File: config.mk
export PLATFORM = asap7
export DESIGN_NAME = btb_port_sched
export DESIGN_NICKNAME = d
export VERILOG_FILES = /design/src/rtl/btb_port_sched.sv
export SDC_FILE = /design/constraint.sdc
export NUM_CORES = 1
export LEC_CHECK = 0
export BUFFER_PORTS_ARGS = -buffer_cell BUFx4_ASAP7_75t_R
export CORE_UTILIZATION = 35
export CORNER = BC
export DETAILED_ROUTE_END_ITERATION = 8
export HOLD_SLACK_MARGIN = 6.0
export PLACE_DENSITY = 0.65
export SYNTH_ARGS = -nofsm -noshare
export SYNTH_HDL_FRONTEND = slang
export SYNTH_SLANG_ARGS = --single-unit
File: constraint.sdc
# times in ps, capacitances in fF
create_clock -name clk -period 350 [get_ports clk]
set_clock_uncertainty 5 [all_clocks]
set_input_delay 52.5 -clock clk [delete_from_list [all_inputs] [get_ports clk]]
set_output_delay 52.5 -clock clk [all_outputs]
set_load 1 [all_outputs]
File: src/rtl/btb_port_sched.sv
// rtl/btb_port_sched.sv - single-port BTB access scheduler with update FIFO and drain sequence
// Optional feature: define BTB_UPD_COALESCE_EN to merge an update into the youngest queued entry with the same PC.
module btb_port_sched #(
  parameter int DEPTH        = 4,
  parameter int STARVE_LIMIT = 8
) (
  input  logic                     clk,
  input  logic                     rst,
  input  logic                     lk_valid,
  input  logic [31:0]              lk_pc,
  output logic                     lk_ready,
  input  logic                     up_valid,
  input  logic [31:0]              up_pc,
  input  logic [31:0]              up_target,
  input  logic                     up_taken,
  output logic                     up_ready,
  input  logic                     drain_req,
  output logic                     drain_done,
  output logic [$clog2(DEPTH):0]   occupancy,
  output logic                     btb_isbranch,
  output logic [31:0]              btb_currentPC,
  output logic                     btb_update,
  output logic [31:0]              btb_branchPC,
  output logic [31:0]              btb_resultPC,
  output logic                     btb_taken
);

  localparam int AW = $clog2(DEPTH);

  typedef enum logic [1:0] {
    RUN   = 2'd0,
    DRAIN = 2'd1,
    DONE  = 2'd2
  } state_t;

  state_t        state;
  state_t        state_nxt;

  logic [31:0]   q_pc     [DEPTH];
  logic [31:0]   q_target [DEPTH];
  logic          q_taken  [DEPTH];

  logic [AW-1:0] head;
  logic [AW-1:0] tail;
  logic [7:0]    starve_cnt;
  logic [AW:0]   occ_nxt;

  logic          not_empty;
  logic          lk_grant;
  logic          upd_grant;
  logic          enq;
  logic          push;
  logic          coalesce;

  assign not_empty = (occupancy != '0);
  // A full FIFO refuses new updates even if the head pops this cycle.
  assign up_ready  = !rst && (state == RUN) && (occupancy < (AW+1)'(DEPTH));
  assign enq       = up_valid && up_ready;
  assign lk_ready  = lk_grant;

  // Share the single BTB slot: lookups win unless starved updates hit the limit; drain pops only.
  always_comb begin
    lk_grant  = 1'b0;
    upd_grant = 1'b0;
    if (!rst) begin
      case (state)
        RUN: begin
          upd_grant = not_empty && (!lk_valid || (starve_cnt == 8'(STARVE_LIMIT)));
          lk_grant  = lk_valid && !upd_grant;
        end
        DRAIN:   upd_grant = not_empty;
        default: ;
      endcase
    end
  end

`ifdef BTB_UPD_COALESCE_EN
  logic [AW-1:0] youngest;
  assign youngest = tail - AW'(1);
  // Merging is skipped when the youngest entry is also the head leaving this cycle.
  assign coalesce = enq && not_empty && (q_pc[youngest] == up_pc) &&
                    !(upd_grant && (occupancy == (AW+1)'(1)));
`else
  assign coalesce = 1'b0;
`endif

  assign push    = enq && !coalesce;
  assign occ_nxt = occupancy + {{AW{1'b0}}, push} - {{AW{1'b0}}, upd_grant};

  // Update storage: append at tail, or rewrite the youngest entry when merging.
  always_ff @(posedge clk) begin
    if (push) begin
      q_pc[tail]     <= up_pc;
      q_target[tail] <= up_target;
      q_taken[tail]  <= up_taken;
    end
`ifdef BTB_UPD_COALESCE_EN
    else if (coalesce) begin
      q_target[youngest] <= up_target;
      q_taken[youngest]  <= up_taken;
    end
`endif
  end

  // Pointers, occupancy and the count of lookups that overtook a pending update.
  always_ff @(posedge clk) begin
    if (rst) begin
      head       <= '0;
      tail       <= '0;
      occupancy  <= '0;
      starve_cnt <= 8'd0;
    end else begin
      if (push)      tail <= tail + AW'(1);
      if (upd_grant) head <= head + AW'(1);
      occupancy <= occ_nxt;
      if (upd_grant || !not_empty) starve_cnt <= 8'd0;
      else if (lk_grant)           starve_cnt <= starve_cnt + 8'd1;
    end
  end

  // Drain state register.
  always_ff @(posedge clk) begin
    if (rst) state <= RUN;
    else     state <= state_nxt;
  end

  // Drain sequencing: leave DRAIN as soon as the last entry is popped, pulse done once.
  always_comb begin
    state_nxt  = state;
    drain_done = 1'b0;
    case (state)
      RUN:   if (drain_req) state_nxt = DRAIN;
      DRAIN: if (occ_nxt == '0) state_nxt = DONE;
      DONE: begin
        drain_done = !rst;
        state_nxt  = RUN;
      end
      default: state_nxt = RUN;
    endcase
  end

  // BTB port registers: strobes last one cycle, data fields hold their last value.
  always_ff @(posedge clk) begin
    if (rst) begin
      btb_isbranch  <= 1'b0;
      btb_currentPC <= 32'd0;
      btb_update    <= 1'b0;
      btb_branchPC  <= 32'd0;
      btb_resultPC  <= 32'd0;
      btb_taken     <= 1'b0;
    end else begin
      btb_isbranch <= lk_grant;
      btb_update   <= upd_grant;
      if (lk_grant) btb_currentPC <= lk_pc;
      if (upd_grant) begin
        btb_branchPC <= q_pc[head];
        btb_resultPC <= q_target[head];
        btb_taken    <= q_taken[head];
      end
    end
  end

endmodule

======== Word-level counts from Yosys, hierarchy flattened ========
Memory sizes are Yosys's and may differ from the RTL's. A register that Yosys moved wholly into a read port is not among the register bits.
Index checks and enable logic that the tools add are counted.
cells by class
  add/sub/neg operators ................... 5
  reductions and logical operators ........ 16
  equality and inequality tests ........... 5
  order comparisons ....................... 1
  mux-type cells .......................... 10
operators with widths
  operator                                                               number
  8-bit by 1-bit adder with 8-bit output, second input constant          1
  8-bit by 4-bit equality test with 1-bit output, second input constant  1
  1-bit 2-to-1 mux                                                       6
  1-bit logical AND                                                      5
  2-bit by 1-bit adder with 2-bit output, second input constant          2
  1-bit zero test                                                        4
  2-bit 2-to-1 mux                                                       2
  2-bit != test, second input constant                                   2
  2-bit one-hot mux with 2 select lines                                  1
  3-bit by 1-bit adder with 3-bit output                                 1
  3-bit zero test                                                        1
  3-bit less-than comparator, second input constant                      1
  3-bit nonzero test                                                     1
  3-bit by 1-bit subtractor with 3-bit output                            1
  2-bit by 1-bit equality test with 1-bit output, second input constant  1
  2-bit equality test, second input constant                             1
  2-bit zero test                                                        1
  1-bit logical OR                                                       2
  1-bit one-hot mux with 2 select lines                                  1
  2-bit AND reduction                                                    1
  2-bit OR reduction                                                     1
word-level totals
  register bits ........................... 51
  input bits .............................. 102
  memories kept ........................... 3
  memory bits (writable) .................. 260
memory list
  name      words  width  read ports  clocked after memory_dff  write ports  RTL line  source
  q_pc      4      32     1           1                         1            39        logic [31:0] q_pc [DEPTH];
  q_target  4      32     1           1                         1            40        logic [31:0] q_target [DEPTH];
  q_taken   4      1      1           1                         1            41        logic q_taken [DEPTH];

======== Logic depth before layout (Yosys ltp) ========
Gate-level depths: netlist (run 1).
  depth in word-level cells ............... 9
  mapped depth ............................ 12
  depth with buffers taken out ............ 10

======== Worst setup path before layout (run 1) ========
No wires, ideal clock.
  path type ............................... input-to-reg
  start ................................... input rst
  end ..................................... register state[1]
  data arrival time ....................... 266.2 ps
  cell stages on the path ................. 12
  setup time .............................. 15.4 ps
  required time ........................... 329.6 ps
  path slack .............................. 63.4 ps
  cell sequence ........................... INVx1 -> BUFx2 -> AND3x1 -> OAI21x1 -> BUFx2 -> AND2x2 -> OAI21x1 -> FAx1 -> MAJx2 -> OR3x1 -> INVx1 -> AND4x1
on the way
  cells in the longest elaborated chain, start to end .. 9
  elaborated cells on any way between the ends .. 10
  those cells by class .................... 2 x add/sub; 1 x eq/ne; 1 x mux; 6 x reduce/logical
RTL lines
  element                                      RTL line  source
  from (decl)                                  8         input logic rst,
  1-bit zero test                              57        assign up_ready = !rst && (state == RUN) && (occupancy < (AW+1)'(DEPTH));
  1-bit logical AND (2 in a row)               57
  1-bit logical AND                            58        assign enq = up_valid && up_ready;
  3-bit by 1-bit adder with 3-bit output       88        assign occ_nxt = occupancy + {{AW{1'b0}}, push} - {{AW{1'b0}}, upd_grant};
  3-bit by 1-bit subtractor with 3-bit output  88
  3-bit zero test                              133       DRAIN: if (occ_nxt == '0) state_nxt = DONE;
  2-bit != test (no source line)               n/a
  2-bit AND reduction (no source line)         n/a
  to (signal assigned)                         124       else state <= state_nxt;
  to (decl)                                    36        state_t state;
Parallel ways exist; a longest one is shown, timed or not.
A chain may end at the register's enable or synchronous reset.

======== Final worst setup path (run 1) ========
  start ................................... register starve_cnt[4]
  end ..................................... output lk_ready
on the way
  cells in the longest elaborated chain, start to end .. 7
RTL lines
  element                                         RTL line  source
  from (decl)                                     45        logic [7:0] starve_cnt;
  from (signal assigned)                          117       else if (lk_grant) starve_cnt <= starve_cnt + 8'd1;
  8-bit by 4-bit equality test with 1-bit output  68        upd_grant = not_empty && (!lk_valid || (starve_cnt == 8'(STARVE_LIMIT)));
  1-bit logical OR                                68
  1-bit logical AND                               68
  1-bit zero test                                 69        lk_grant = lk_valid && !upd_grant;
  1-bit logical AND                               69
  1-bit 2-to-1 mux                                66        case (state)
  1-bit 2-to-1 mux                                65        if (!rst) begin
  to (decl)                                       11        output logic lk_ready,
Every way passes these cells.

==> results.py, run 1 <==
metrics = {
    "placed_design": {
        "globalplace.congestion": 0.535,
        "port_buffers": 206,
        "placed_cell_area_sq_um": 252,
        "dpl.hpwl_microns": 3100,
    },
    "hold_path": {
        "hold_path_depth": 3,
        "holdCritPathClass": "primary input to flip-flop",
    },
    "timing": {
        "fin_tns_setup_ps": 0,
        "drv_slew": 0,
        "hold_viol": 0,
        "period_share_pct": 91.2,
        "finalSetupViolCount": 0,
        "rsz0062_at_grt": "false",
        "fmax_ghz": 3.13,
        "tightest_slew_ps": 240,
        "relSlewSlack_pct": 25.1,
        "min_period_ps": 319,
    },
    "synthesis": {
        "netlist_area_sq_um": 229,
        "yosysWarningCount": 1,
        "synth.net_count": 1894,
        "seq_area_frac_synth_pct": 47.8,
        "synth_cell_types": 27,
        "ys_ff_latch": 376,
        "yosys.area.top_type": "DFFHQNx1",
        "synthCells": 1791,
        "avgSynthCellArea_sq_um": 0.128,
        "yosys-top-cells-area": "DFFHQNx1 (48%), OA211x2 (12%), AO21x1 (10%)",
        "synth_top_cell_area_share_pct": 47.8,
    },
    "layout": {
        "synthToLayoutAreaGrowth_pct": 18.4,
        "drive_above_1_share_pct": 33.9,
        "antennaDiodeCount": 0,
        "stdcell_area_sq_um": 271,
        "mostFrequentLayoutCell": "DFFHQNx1",
        "layout_common_cells": "DFFHQNx1 (374), AO21x1 (262), NOR2x1 (262), INVx1 (242), OA211x2 (231)",
        "nets": 2162,
        "n_fill_cell": 3099,
    },
    "critical_path": {
        "rrSetupSlack_ps": 63,
        "worstSetupPathType": "flip-flop to output pin",
        "critPathLaunchType": "flip-flop",
        "arrival_ps": 262,
        "reg2reg_depth": 4,
        "crit_fanout": 33,
        "cp.required_ps": 293,
        "worst_setup_path_end_kind": "output pin",
    },
    "run_status": {
        "status": "completed",
    },
    "floorplanning": {
        "die_w_microns": 27.6,
        "design.core.area_sq_um": 648,
        "io_pins": 207,
        "num_rows": 94,
        "start_util_pct": 35.3,
        "die_area_sq_um": 761,
        "dieHeight_microns": 27.6,
    },
    "drt": {
        "vias_per_cell": 6.74,
        "vias": 15600,
        "wl_per_cell_microns": 2.08,
        "drtAntennaViolNets": 0,
        "drt_first_pass_iters": 4,
        "route.detailed.drc": 0,
        "wl_microns": 4810,
        "drtIter0Drc": 347,
    },
    "global_route": {
        "grt_pass1_wl_microns": 7530,
        "grtUsagem2_pct": 18.6,
        "globalRouteOverflowTotal": 0,
        "m3_usage_pct": 14.7,
        "top_usage_layer": "M2",
        "grt_pass1_vias": 14500,
        "grt_max_degree": 121,
        "grt_util_all_layers_pct": 7.47,
        "use_m4_pct": 1.55,
    },
    "cts": {
        "cts_buffers": 22,
        "cts_root_buffer": "BUFx8",
        "cts-resized-gates": 0,
        "cts_tree": "built",
        "ctsHtreeMaxLevel": 1,
        "cts_buffer_depth": 3,
        "worstSkewPairLatency_ps": 71,
        "cts.clk_slew.worst_paths_ps": 15,
        "cts.sinks": 376,
    },
    "power": {
        "vdd_drop_max_mv": 6.26,
        "totalPowerFinal_mw": 6.88,
        "p_leak_nw": 172,
        "power_density_nw_per_um2": 25400,
    },
    "flow_run": {
        "drv_cap": 0,
    },
}
==> registers in the layout, summed over array words and instances, names as in the netlist, 2 cells and up <==
register / count
q_pc: 128
q_target: 128
btb_branchPC: 32
btb_currentPC: 32
btb_resultPC: 32
starve_cnt: 8
q_taken: 4
occupancy: 3
head: 2
state: 2
tail: 2
==> per-stage QoR <==
step | setup slack, ps | hold WS, ps | cells | util, %
2_1_floorplan | 63.4 | 40.5 | 1791 | -
3_3_place_gp | 63.9 | 42.0 | 2138 | 38.9
3_5_place_dp | 64.2 | 42.4 | 2138 | 38.9
4_1_cts | 23.0 | 6.03 | 2298 | 41.7
5_1_grt | 19.1 | 6.03 | 2309 | 41.9
6_report | 30.7 | 10.3 | 2309 | 41.9
==> worst max-delay path: stages (launching register included) <==
cell and delay [ps]:
DFFHQNx1 48, AND4x1 25, AND5x1 34, AO21x1 18
INVx1 6, BUFx3 26, BUFx4 30
==> cell usage after synthesis <==
cell type	instances
OA211x2	231
OR2x2	35
OAI21x1	7
FAx1	1
BUFx4f	1
AND5x2	1
INVx2	1
OR3x1	73
AND3x1	11
AND2x2	6
AND5x1	1
AND4x1	3
NAND2x1	134
AOI221x1	1
NAND3x1	1
BUFx3	18
AO21x1	262
MAJx2	1
BUFx2	114
OA21x2	1
XOR2x2	1
INVx1	243
XNOR2x2	4
NOR2x1	262
OR5x1	1
AOI21x1	1
DFFHQNx1	376
==> final timing paths <==
check / from / endpoint
worst max register to register: head[1] / btb_branchPC[28]
worst max-delay path: starve_cnt[4] / lk_ready
worst min register to register: starve_cnt[7] / starve_cnt[7]
worst min-delay path: up_pc[21] / q_pc[0][21]
==> where the power goes <==
part           switching, mW  leakage [nW]  total, mW  internal [mW]
sequential             0.425          56.4       3.16           2.73
clock                  0.600          9.40       1.34          0.738
combinational          0.995           107       2.39           1.40
==> layer usage <==
| layer | vias up | wire, microns |
|---|---|---|
| M5 | 0 | 152 |
| M6 | 0 | 0 |
| M2 | 8379 | 2080 |
| M3 | 665 | 2230 |
| M1 | 6379 | - |
| M4 | 139 | 359 |
| M7 | - | 0 |
==> area by class of cell <==
cell class,instances,area (sq um),area share [%]
Tap cell,236,6.88,2.54
Sequential cell,376,110,40.4
Clock inverter,4,0.671,0.247
Timing Repair Buffer,377,35.1,12.9
Inverter,244,10.7,3.94
Clock buffer,34,9.08,3.35
Multi-Input combinational cell,1038,99.3,36.6
==> cell families after synthesis <==
logic type,Yosys count,share of synthesized area [%]
and+or+nand+nor,528,20.3
AOI/OAI and AO/OA,503,22.3
buffers and inverters,377,9.03
DFF,376,47.8
xor gates and xnor gates,5,0.350
adders and majority gates,2,0.146
==> repair_timing <==
action | CTS | global route
hold endpoints to repair | 262 | 18
hold buffers | 122 | 11
setup buffers | 0 | 0
(Power assumes the default switching activity.)
==> run 2, diff against run 1 <==
==> constraint.sdc (replaced) <==
# times in ps, capacitances in fF
create_clock -name clk -period 350 [get_ports clk]
set_clock_uncertainty 5 [all_clocks]
set_input_delay 17.5 -clock clk [delete_from_list [all_inputs] [get_ports clk]]
set_output_delay 17.5 -clock clk [all_outputs]
set_load 1 [all_outputs]
==> results.py, run 2 (same netlist as run 1, synthesis figures left out) <==
metrics = {
    "drt": {
        "drtIter0Drc": 454,
        "drtAntennaViolNets": 0,
        "vias": 17100,
        "wl_microns": 5110,
        "route.detailed.drc": 0,
        "vias_per_cell": 6.55,
        "drt_first_pass_iters": 4,
        "wl_per_cell_microns": 1.96,
    },
    "timing": {
        "rsz0062_at_grt": "false",
        "fin_hold_ws_ps": 8.89,
        "relSlewSlack_pct": 30.9,
        "drv_slew": 0,
        "tightest_slew_ps": 221,
        "finalSetupViolCount": 0,
        "fin_tns_setup_ps": 0,
        "hold_viol": 0,
        "min_period_ps": 319,
        "fmax_ghz": 3.13,
        "period_share_pct": 91.2,
    },
    "critical_path": {
        "worstSetupPathType": "flip-flop to output pin",
        "worst_setup_path_end_kind": "output pin",
        "critPathLaunchType": "flip-flop",
        "arrival_ps": 297,
        "cp.required_ps": 328,
        "crit_fanout": 33,
    },
    "cts": {
        "cts.sinks": 376,
        "hold_buffers": 433,
        "cts_buffers": 21,
        "cts_root_buffer": "BUFx8",
        "cts_setup_buffers": 0,
        "cts.clk_slew.worst_paths_ps": 21,
        "cts-resized-gates": 0,
        "cts_tree": "built",
        "worstSkewPairLatency_ps": 71,
        "cts_buffer_depth": 3,
        "ctsHtreeMaxLevel": 1,
    },
    "placed_design": {
        "dpl.hpwl_microns": 3040,
        "globalplace.congestion": 0.528,
        "port_buffers": 206,
    },
    "flow_run": {
        "drv_cap": 0,
    },
    "floorplanning": {
        "design.core.area_sq_um": 648,
        "io_pins": 207,
        "num_rows": 94,
        "die_area_sq_um": 761,
        "die_w_microns": 27.6,
        "start_util_pct": 35.3,
        "dieHeight_microns": 27.6,
    },
    "global_route": {
        "grt_max_degree": 108,
        "grt_pass1_vias": 16000,
        "grt_util_all_layers_pct": 8.03,
        "grt_pass1_wl_microns": 8130,
        "globalRouteOverflowTotal": 0,
    },
    "run_status": {
        "status": "completed",
    },
    "layout": {
        "synthToLayoutAreaGrowth_pct": 27.6,
        "layout_common_cells": "BUFx2 (436), DFFHQNx1 (374), AO21x1 (262), NOR2x1 (262), INVx1 (242)",
        "nets": 2462,
        "largest_registers": "q_pc: 128 flops, q_target: 128 flops",
        "finalCoreUtilization_pct": 45.1,
        "mostFrequentLayoutCell": "BUFx2",
        "n_fill_cell": 3155,
        "drive_above_1_share_pct": 42.3,
        "antennaDiodeCount": 0,
    },
    "power": {
        "p_leak_nw": 187,
        "power_density_nw_per_um2": 24100,
        "vdd_drop_max_mv": 5.40,
    },
    "hold_path": {
        "holdCritPathClass": "primary input to flip-flop",
    },
}
==> run 2: cell count changes in the layout (fill, tap and decap cells not counted), sizes merged <==
cell	before	now
INV	247	249
CKINVDC	1	0
BUF	411	710
==> run 2: stage by stage <==
stage,worst slack (ps),total power [mW],cells,instance area (sq um)
2_1_floorplan,66.5,5.11,1791,229
3_3_place_gp,84.4,5.54,2139,252
3_5_place_dp,85.2,5.57,2139,252
4_1_cts,24.7,7.07,2609,292
5_1_grt,15.7,7.28,2609,292
6_report,30.9,7.05,2609,292
==> run 2: power breakdown <==
group / leakage [nW] / internal [mW] / total, mW / switching, mW
sequential: 56.4 / 2.73 / 3.15 / 0.423
clock: 9.01 / 0.715 / 1.30 / 0.590
combinational: 121 / 1.54 / 2.59 / 1.05
total: 187 / 4.98 / 7.05 / 2.06
==> run 2: cell type report <==
type	instances	area, sq um	area share [%]
Sequential cell	376	110	37.5
Multi-Input combinational cell	1038	99.3	34.0
Tap cell	236	6.88	2.35
Inverter	244	10.7	3.66
Timing Repair Buffer	678	56.6	19.4
Clock inverter	5	0.437	0.150
Clock buffer	32	8.76	3.00
==> run 2: layer usage <==
layer,GRT usage [%],part of all wire [%],wire [microns],vias to the layer above
M7,0,0,0,-
M1,-,-,-,6979
M4,1.61,7.9,402,136
M6,0,0,0,0
M3,16.4,47,2430,749
M5,1.41,2.5,130,0
M2,19.6,42,2150,9223
==> run 2: worst max-delay path: stages (launching register included) <==
cell,delay (ps)
DFFHQNx1,46
AND4x1,24
AND5x1,33
AO21x1,45
INVx1,12
BUFx3,32
BUFx4,30
==> run 2: path summary, 6_finish.rpt <==
check	end	slack (ps)	cells after the start	from
worst max-delay path	lk_ready	31	6	starve_cnt[6]
worst min-delay path	q_target[2][24]	9	6	up_target[24]
worst min register to register	starve_cnt[7]	43	2	starve_cnt[7]
worst max register to register	btb_resultPC[15]	75	4	head[1]
